===== config.mk =====
export PLATFORM = ihp-sg13g2
export DESIGN_NAME = control_unit_flat
export DESIGN_NICKNAME = d
export VERILOG_FILES = /design/src/rtl/proc_pkg.sv /design/src/rtl/control_unit_if.sv /design/src/rtl/pc_counter.sv /design/src/rtl/control_unit.sv /design/src/flat_wrapper.sv
export SDC_FILE = /design/constraint.sdc
export NUM_CORES = 1
export LEC_CHECK = 0
export ABC_AREA = 1
export BUFFER_PORTS_ARGS = -buffer_cell sg13g2_buf_2
export CAP_MARGIN = 20
export CORE_MARGIN = 22
export CORE_UTILIZATION = 40
export DETAILED_ROUTE_END_ITERATION = 16
export HOLD_SLACK_MARGIN = 0.05
export PLACE_DENSITY_LB_ADDON = 0.12
export SLEW_MARGIN = 0
export SYNTH_ARGS = -nofsm -noshare
export SYNTH_HDL_FRONTEND = slang
export SYNTH_SLANG_ARGS = --single-unit

===== constraint.sdc =====
create_clock -name Clk -period 1 [get_ports Clk]
set_clock_uncertainty 0.05 [all_clocks]
set_input_delay 0.2 -clock Clk [delete_from_list [all_inputs] [get_ports Clk]]
set_output_delay 0.2 -clock Clk [all_outputs]
set_load 0.02 [all_outputs]

===== src/rtl/proc_pkg.sv =====
// Shared types and constants for the processor sequencing logic: opcodes,
// FSM states, ALU selects and instruction field positions.
package proc_pkg;

    typedef enum logic [3:0] {
        OP_NOOP  = 4'd0,
        OP_STORE = 4'd1,
        OP_LOAD  = 4'd2,
        OP_ADD   = 4'd3,
        OP_SUB   = 4'd4,
        OP_HALT  = 4'd5
    } opcode_e;

    typedef enum logic [3:0] {
        ST_INIT,
        ST_FETCH,
        ST_LOAD_IR,
        ST_DECODE,
        ST_NOOP,
        ST_LOAD_A,
        ST_LOAD_B,
        ST_STORE,
        ST_ADD,
        ST_SUB,
        ST_HALT
    } state_e;

    localparam logic [2:0] ALU_PASS = 3'd0;
    localparam logic [2:0] ALU_ADD  = 3'd1;
    localparam logic [2:0] ALU_SUB  = 3'd2;

    localparam int OPC_MSB   = 15;
    localparam int OPC_LSB   = 12;
    localparam int DADDR_MSB = 11;
    localparam int DADDR_LSB = 4;
    localparam int RA_MSB    = 11;
    localparam int RA_LSB    = 8;
    localparam int RB_MSB    = 7;
    localparam int RB_LSB    = 4;
    localparam int REG_MSB   = 3;
    localparam int REG_LSB   = 0;

endpackage


===== src/rtl/control_unit_if.sv =====
// Bundle of instruction-ROM and datapath control lines driven by control_unit.
interface control_unit_if #(
    parameter int PC_W     = 7,
    parameter int D_ADDR_W = 8
) ();
    logic [15:0]         Instr;
    logic [PC_W-1:0]     PC_addr;
    logic [D_ADDR_W-1:0] D_addr;
    logic                D_wr;
    logic                RF_s;
    logic [3:0]          RF_W_addr;
    logic                RF_W_en;
    logic [3:0]          RF_Ra_addr;
    logic [3:0]          RF_Rb_addr;
    logic [2:0]          ALU_s0;
    logic                Halted;

    modport master (
        input  Instr,
        output PC_addr, D_addr, D_wr, RF_s, RF_W_addr, RF_W_en,
               RF_Ra_addr, RF_Rb_addr, ALU_s0, Halted
    );

    modport slave (
        output Instr,
        input  PC_addr, D_addr, D_wr, RF_s, RF_W_addr, RF_W_en,
               RF_Ra_addr, RF_Rb_addr, ALU_s0, Halted
    );
endinterface


===== src/rtl/pc_counter.sv =====
// Program counter: clears on clr, increments (with natural wrap) on up.
module pc_counter #(
    parameter int PC_W = 7
) (
    input  logic            Clk,
    input  logic            Reset_n,
    input  logic            clr,
    input  logic            up,
    output logic [PC_W-1:0] pc
);
    logic [PC_W-1:0] pc_reg;

    always_ff @(posedge Clk or negedge Reset_n) begin
        if (!Reset_n) begin
            pc_reg <= '0;
        end else if (clr) begin
            pc_reg <= '0;
        end else if (up) begin
            pc_reg <= pc_reg + PC_W'(1);
        end
    end

    assign pc = pc_reg;
endmodule


===== src/rtl/control_unit.sv =====
// Processor sequencer: fetch/decode/execute FSM plus instruction register,
// with Moore control outputs decoded from the state and IR.
module control_unit
    import proc_pkg::*;
#(
    parameter int PC_W     = 7,
    parameter int D_ADDR_W = 8
) (
    input  logic          Clk,
    input  logic          Reset_n,
    control_unit_if.master bus
);
    state_e              state_reg;
    state_e              state_next;
    logic [15:0]         ir_reg;
    logic [3:0]          opcode;
    logic [PC_W-1:0]     pc_value;

    logic [D_ADDR_W-1:0] d_addr;
    logic                d_wr;
    logic                rf_s;
    logic [3:0]          rf_w_addr;
    logic                rf_w_en;
    logic [3:0]          rf_ra_addr;
    logic [3:0]          rf_rb_addr;
    logic [2:0]          alu_s0;
    logic                halted;

    assign opcode = ir_reg[OPC_MSB:OPC_LSB];

    pc_counter #(.PC_W(PC_W)) u_pc (
        .Clk     (Clk),
        .Reset_n (Reset_n),
        .clr     (state_reg == ST_INIT),
        .up      (state_reg == ST_LOAD_IR),
        .pc      (pc_value)
    );

    always_ff @(posedge Clk or negedge Reset_n) begin
        if (!Reset_n) begin
            state_reg <= ST_INIT;
        end else begin
            state_reg <= state_next;
        end
    end

    always_ff @(posedge Clk or negedge Reset_n) begin
        if (!Reset_n) begin
            ir_reg <= '0;
        end else if (state_reg == ST_INIT) begin
            ir_reg <= '0;
        end else if (state_reg == ST_LOAD_IR) begin
            ir_reg <= bus.Instr;
        end
    end

    always_comb begin
        state_next = state_reg;
        case (state_reg)
            ST_INIT:    state_next = ST_FETCH;
            ST_FETCH:   state_next = ST_LOAD_IR;
            ST_LOAD_IR: state_next = ST_DECODE;
            ST_DECODE: begin
                // Any opcode outside the defined set halts the machine.
                case (opcode)
                    OP_NOOP:  state_next = ST_NOOP;
                    OP_STORE: state_next = ST_STORE;
                    OP_LOAD:  state_next = ST_LOAD_A;
                    OP_ADD:   state_next = ST_ADD;
                    OP_SUB:   state_next = ST_SUB;
                    default:  state_next = ST_HALT;
                endcase
            end
            ST_LOAD_A:  state_next = ST_LOAD_B;
            ST_NOOP,
            ST_LOAD_B,
            ST_STORE,
            ST_ADD,
            ST_SUB:     state_next = ST_FETCH;
            ST_HALT:    state_next = ST_HALT;
            default:    state_next = ST_INIT;
        endcase
    end

    always_comb begin
        d_addr     = '0;
        d_wr       = 1'b0;
        rf_s       = 1'b0;
        rf_w_addr  = '0;
        rf_w_en    = 1'b0;
        rf_ra_addr = '0;
        rf_rb_addr = '0;
        alu_s0     = ALU_PASS;
        halted     = 1'b0;
        case (state_reg)
            ST_LOAD_A, ST_LOAD_B: begin
                d_addr    = D_ADDR_W'(ir_reg[DADDR_MSB:DADDR_LSB]);
                rf_s      = 1'b1;
                rf_w_addr = ir_reg[REG_MSB:REG_LSB];
                rf_w_en   = (state_reg == ST_LOAD_B);
            end
            ST_STORE: begin
                d_addr     = D_ADDR_W'(ir_reg[DADDR_MSB:DADDR_LSB]);
                rf_ra_addr = ir_reg[REG_MSB:REG_LSB];
                d_wr       = 1'b1;
            end
            ST_ADD, ST_SUB: begin
                rf_ra_addr = ir_reg[RA_MSB:RA_LSB];
                rf_rb_addr = ir_reg[RB_MSB:RB_LSB];
                rf_w_addr  = ir_reg[REG_MSB:REG_LSB];
                rf_w_en    = 1'b1;
                alu_s0     = (state_reg == ST_ADD) ? ALU_ADD : ALU_SUB;
            end
            ST_HALT:    halted = 1'b1;
            default:    ;
        endcase
    end

    assign bus.PC_addr    = pc_value;
    assign bus.D_addr     = d_addr;
    assign bus.D_wr       = d_wr;
    assign bus.RF_s       = rf_s;
    assign bus.RF_W_addr  = rf_w_addr;
    assign bus.RF_W_en    = rf_w_en;
    assign bus.RF_Ra_addr = rf_ra_addr;
    assign bus.RF_Rb_addr = rf_rb_addr;
    assign bus.ALU_s0     = alu_s0;
    assign bus.Halted     = halted;
endmodule


===== src/flat_wrapper.sv =====
// flat-port wrapper written by rule: the top's interface ports become plain ports
module control_unit_flat import proc_pkg::*;
#(
    parameter int PC_W     = 7,
    parameter int D_ADDR_W = 8
)
  (Clk, Reset_n, bus_Instr, bus_PC_addr, bus_D_addr, bus_D_wr, bus_RF_s, bus_RF_W_addr, bus_RF_W_en, bus_RF_Ra_addr, bus_RF_Rb_addr, bus_ALU_s0, bus_Halted);
  control_unit_if #(.PC_W(PC_W), .D_ADDR_W(D_ADDR_W)) bus_i ();
  input  logic Clk;
  input  logic Reset_n;
  input wire logic [$bits(bus_i.Instr)-1:0] bus_Instr;
  output wire logic [$bits(bus_i.PC_addr)-1:0] bus_PC_addr;
  output wire logic [$bits(bus_i.D_addr)-1:0] bus_D_addr;
  output wire logic [$bits(bus_i.D_wr)-1:0] bus_D_wr;
  output wire logic [$bits(bus_i.RF_s)-1:0] bus_RF_s;
  output wire logic [$bits(bus_i.RF_W_addr)-1:0] bus_RF_W_addr;
  output wire logic [$bits(bus_i.RF_W_en)-1:0] bus_RF_W_en;
  output wire logic [$bits(bus_i.RF_Ra_addr)-1:0] bus_RF_Ra_addr;
  output wire logic [$bits(bus_i.RF_Rb_addr)-1:0] bus_RF_Rb_addr;
  output wire logic [$bits(bus_i.ALU_s0)-1:0] bus_ALU_s0;
  output wire logic [$bits(bus_i.Halted)-1:0] bus_Halted;
  assign bus_i.Instr = bus_Instr;
  assign bus_PC_addr = bus_i.PC_addr;
  assign bus_D_addr = bus_i.D_addr;
  assign bus_D_wr = bus_i.D_wr;
  assign bus_RF_s = bus_i.RF_s;
  assign bus_RF_W_addr = bus_i.RF_W_addr;
  assign bus_RF_W_en = bus_i.RF_W_en;
  assign bus_RF_Ra_addr = bus_i.RF_Ra_addr;
  assign bus_RF_Rb_addr = bus_i.RF_Rb_addr;
  assign bus_ALU_s0 = bus_i.ALU_s0;
  assign bus_Halted = bus_i.Halted;
  control_unit #(.PC_W(PC_W), .D_ADDR_W(D_ADDR_W)) u_core (.Clk(Clk), .Reset_n(Reset_n), .bus(bus_i));
endmodule

==> impl_results.md <==
* Most common library cell in the layout ignoring fill and taps: sg13g2_buf_2
* Classification of the worst setup path: reg2out
* Nets at 291
* Least setup slack across all paths after layout at -0.222 ns
* Max-cap violation count at 0
* FF-to-FF Start: u_core.state_reg[3]
* Hold Worst Slack at between 0.1 and 0.15 ns
* Worst-path cell chain: buf_4, nor2_2, nand2_2, buf_8, o21ai_1, buf_2
* Violated checks: negative setup slack
* Placed Area at about 0.0032 sq mm
* Endpoint of the worst-slack reg-to-reg timing path: u_core.u_pc.pc[6]
* Pin count of the biggest net entering global routing at 9
* Die width at 123 um
* Count of final max-slew check failures at 0
* CP max FO at 4
* Path category of the worst min-delay check: in2reg
* Slowest Stage Delay on Critical Path at about 0.20 ns
* Clock tree from TritonCTS: done
* Min cycle time layout at 1.22 ns
* Count of endpoints failing setup in the final report at 32
* Clock latency of the later-clocked register in the worst-skew pair at 0.19 ns
* Total global routing overflow at 0
* FMAX at just over 800 MHz
* Area of all placed cells without fillers at 0.00369 sq mm
* N_taps at 0
* Area of the die at 0.0151 sq mm
* Number of warning messages in the yosys log at 1
* Leading cell types in the layout, fill and taps excluded: sg13g2_buf_2 (55), sg13g2_buf_1 (27), sg13g2_nor2_2 (24), sg13g2_o21ai_1 (23), sg13g2_dfrbpq_1 (23)
* I/O pin cnt at 52
* Share of cells above drive strength 1 at 0.460
* Number of buffers inserted during clock tree synthesis at 5
* CTS Hold Bufs at 0
* Via density at 5.32
* Final worst path period share at 1.22
* Drt pass-1 iters at 4
* Fillers at 339
* LEAKAGE at 0.163 uW
* Level count of the clock H-tree at 2
* Cell count of the worst reg-to-reg path at 7
* Worst voltage drop across the vdd grid at 13.6 mV
* Maximum clock path buffer count at 2
* Core Rows at 20
* Worst Hold Endpoint: u_core.ir_reg[10]
* Clock root buffer master: sg13g2_buf_4
* Synth Area per Inst at 14.1 sq um
* Global placer's final weighted congestion at 0.563
* Run status: finished with violations
* Slew Limit Headroom at 0.917
* Crit path launch type: flop
* Clock transition at path regs at 0.05 ns
* Dpl ws at -0.0373 ns
* Areal power density over the cells at around 1200 mW/mm^2
* CP Buf/Inv Count at 3
* DRC viols at 0
* WP data required at approximately 0.75 ns
* Sink Count at 27
* Average wire length per cell after detail routing at 23.9 um
* Die Height at between 100 and 150 um
* Final Hold Violating Endpoints at 0
* Gr usage total at 0.0576
* Crit-path slowest cell: sg13g2_dfrbpq_2
* Net count after synthesis at 194
* Setup repair after global routing missed its margin: true
* Antenna violations before repair at 0
* Overall via count from detail_route at approximately 1.5k
* Family of cells with the greatest summed delay on the critical path: buffers and inverters
* WHS Path Cells at 3
* Post-detailed-route count of antenna-violating nets at 0
* Synthesis-to-finish area growth at 48.2%
* Slack of the worst reg-to-reg path at -0.08 ns
* Post-layout util at 0.620
* Final total power at approximately 4500 uW
* Source of the worst hold timing path: bus_Instr[10]
* Number of flip-flops in the largest register at 16
* Pins over their fanout limit at 0
* Endpoint kind of the worst setup timing path: output pin
* Core region area at 0.00595 sq mm
* Arr. time, crit path at 0.97 ns
* Sequential fraction of the synthesis area at 0.531
* Syn Inst Count at 176
* Post-detailed-placement half-perimeter wirelength at 5000 um
* Vias in the first global route at 1501
* Initial core utilization at 0.418
* Unique masters post-synth at 19
* Post-synthesis sequential element count at 27
* Slew of the pin with the lowest slew margin at 0.208 ns
* Iteration-0 DRC count of the detailed router at 108
* Post-Route WL at approximately 6500 um
* Syn Std Cell Area at 0.00249 sq mm
* Global-route wire length before repair at 9840 um
* Number of antenna repair diodes at 0
* Number of input and output port buffers inserted at 50
==> report_power, final <==
part	internal, uW	switching (uW)	total, uW
sequential	1980	162	2140
clock	211	229	440
combinational	880	1070	1950
total	3070	1460	4530
==> stage by stage <==
| stage | std cells | TNS (ns) |
|---|---|---|
| global route | 274 | -6.57 |
| finish | 274 | -4.71 |
| detailed placement | 252 | -0.159 |
| floorplan | 176 | -0.227 |
| global placement | 252 | 0 |
| CTS | 271 | -4.07 |
==> layer usage <==
layer   part of all wire  up-vias  GRT usage  routed length [um]
Metal5                 0        -          0                   0
Metal4             0.012        0          0                  77
Metal3              0.44       22     0.0902                2890
Metal2              0.55      664      0.148                3570
Metal1                 -      773          -                   -
==> layout make-up <==
class                   count  area [sq um]  share of cell area
tie cells                   1          7.26             0.00197
clock buffers               7          87.1              0.0236
clock inverters             1          5.44             0.00148
repair buffers             94           965               0.262
inverters                  31           194              0.0526
multi-input cells         113          1100               0.298
flip-flops and latches     27          1330               0.361
==> Yosys cell counts <==
master	n	share of area
sg13g2_a21o_1	2	0.010
sg13g2_a21oi_1	4	0.015
sg13g2_a221oi_1	1	0.0058
sg13g2_and2_1	1	0.0036
sg13g2_buf_1	4	0.012
sg13g2_dfrbpq_1	27	0.53
sg13g2_inv_1	30	0.066
sg13g2_inv_2	1	0.0029
sg13g2_mux2_1	1	0.0073
sg13g2_nand2_1	22	0.064
sg13g2_nand2_2	1	0.0044
sg13g2_nand3_1	16	0.058
sg13g2_nand4_1	1	0.0044
sg13g2_nor2_1	30	0.087
sg13g2_nor2_2	2	0.0087
sg13g2_nor2b_1	6	0.022
sg13g2_nor3_1	3	0.011
sg13g2_o21ai_1	23	0.084
sg13g2_tielo	1	0.0029
==> worst max-delay path by stage <==
stage,slack [ns],cells past startpoint,end,from
floorplan,-0.04,8,bus_RF_W_addr[0],u_core.state_reg[2]
global placement,0.006,6,bus_RF_Ra_addr[1],u_core.state_reg[3]
detailed placement,-0.04,7,bus_RF_Ra_addr[0],u_core.state_reg[2]
CTS,-0.20,9,bus_RF_W_addr[2],u_core.state_reg[2]
global route,-0.28,9,bus_RF_W_addr[2],u_core.state_reg[2]
finish,-0.22,6,bus_RF_Ra_addr[0],u_core.state_reg[2]
==> timing repair <==
item,CTS,global route
setup endpoints to repair,30,50
setup buffers,13,5
gates resized for setup,30,33
endpoints found under the hold margin,0,0
pin swaps,11,10
==> cells by family (layout without fill, tap and decap cells) <==
| kind of cell | count (synthesis) | after routing | synth area share |
|---|---|---|---|
| multiplexers | 1 | 1 | 0.00729 |
| AND/OR/NAND/NOR | 82 | 82 | 0.264 |
| AO/OA/AOI/OAI | 30 | 30 | 0.114 |
| other | 1 | 1 | 0.00292 |
| buffers and inverters | 35 | 133 | 0.0802 |
| flip-flops | 27 | 27 | 0.531 |
==> worst min-delay path: stages <==
cell and delay, ns:
sg13g2_buf_2 0.06, sg13g2_nand3_1 0.04, sg13g2_o21ai_1 0.04
Note: power is estimated with default switching activity, not from simulation.
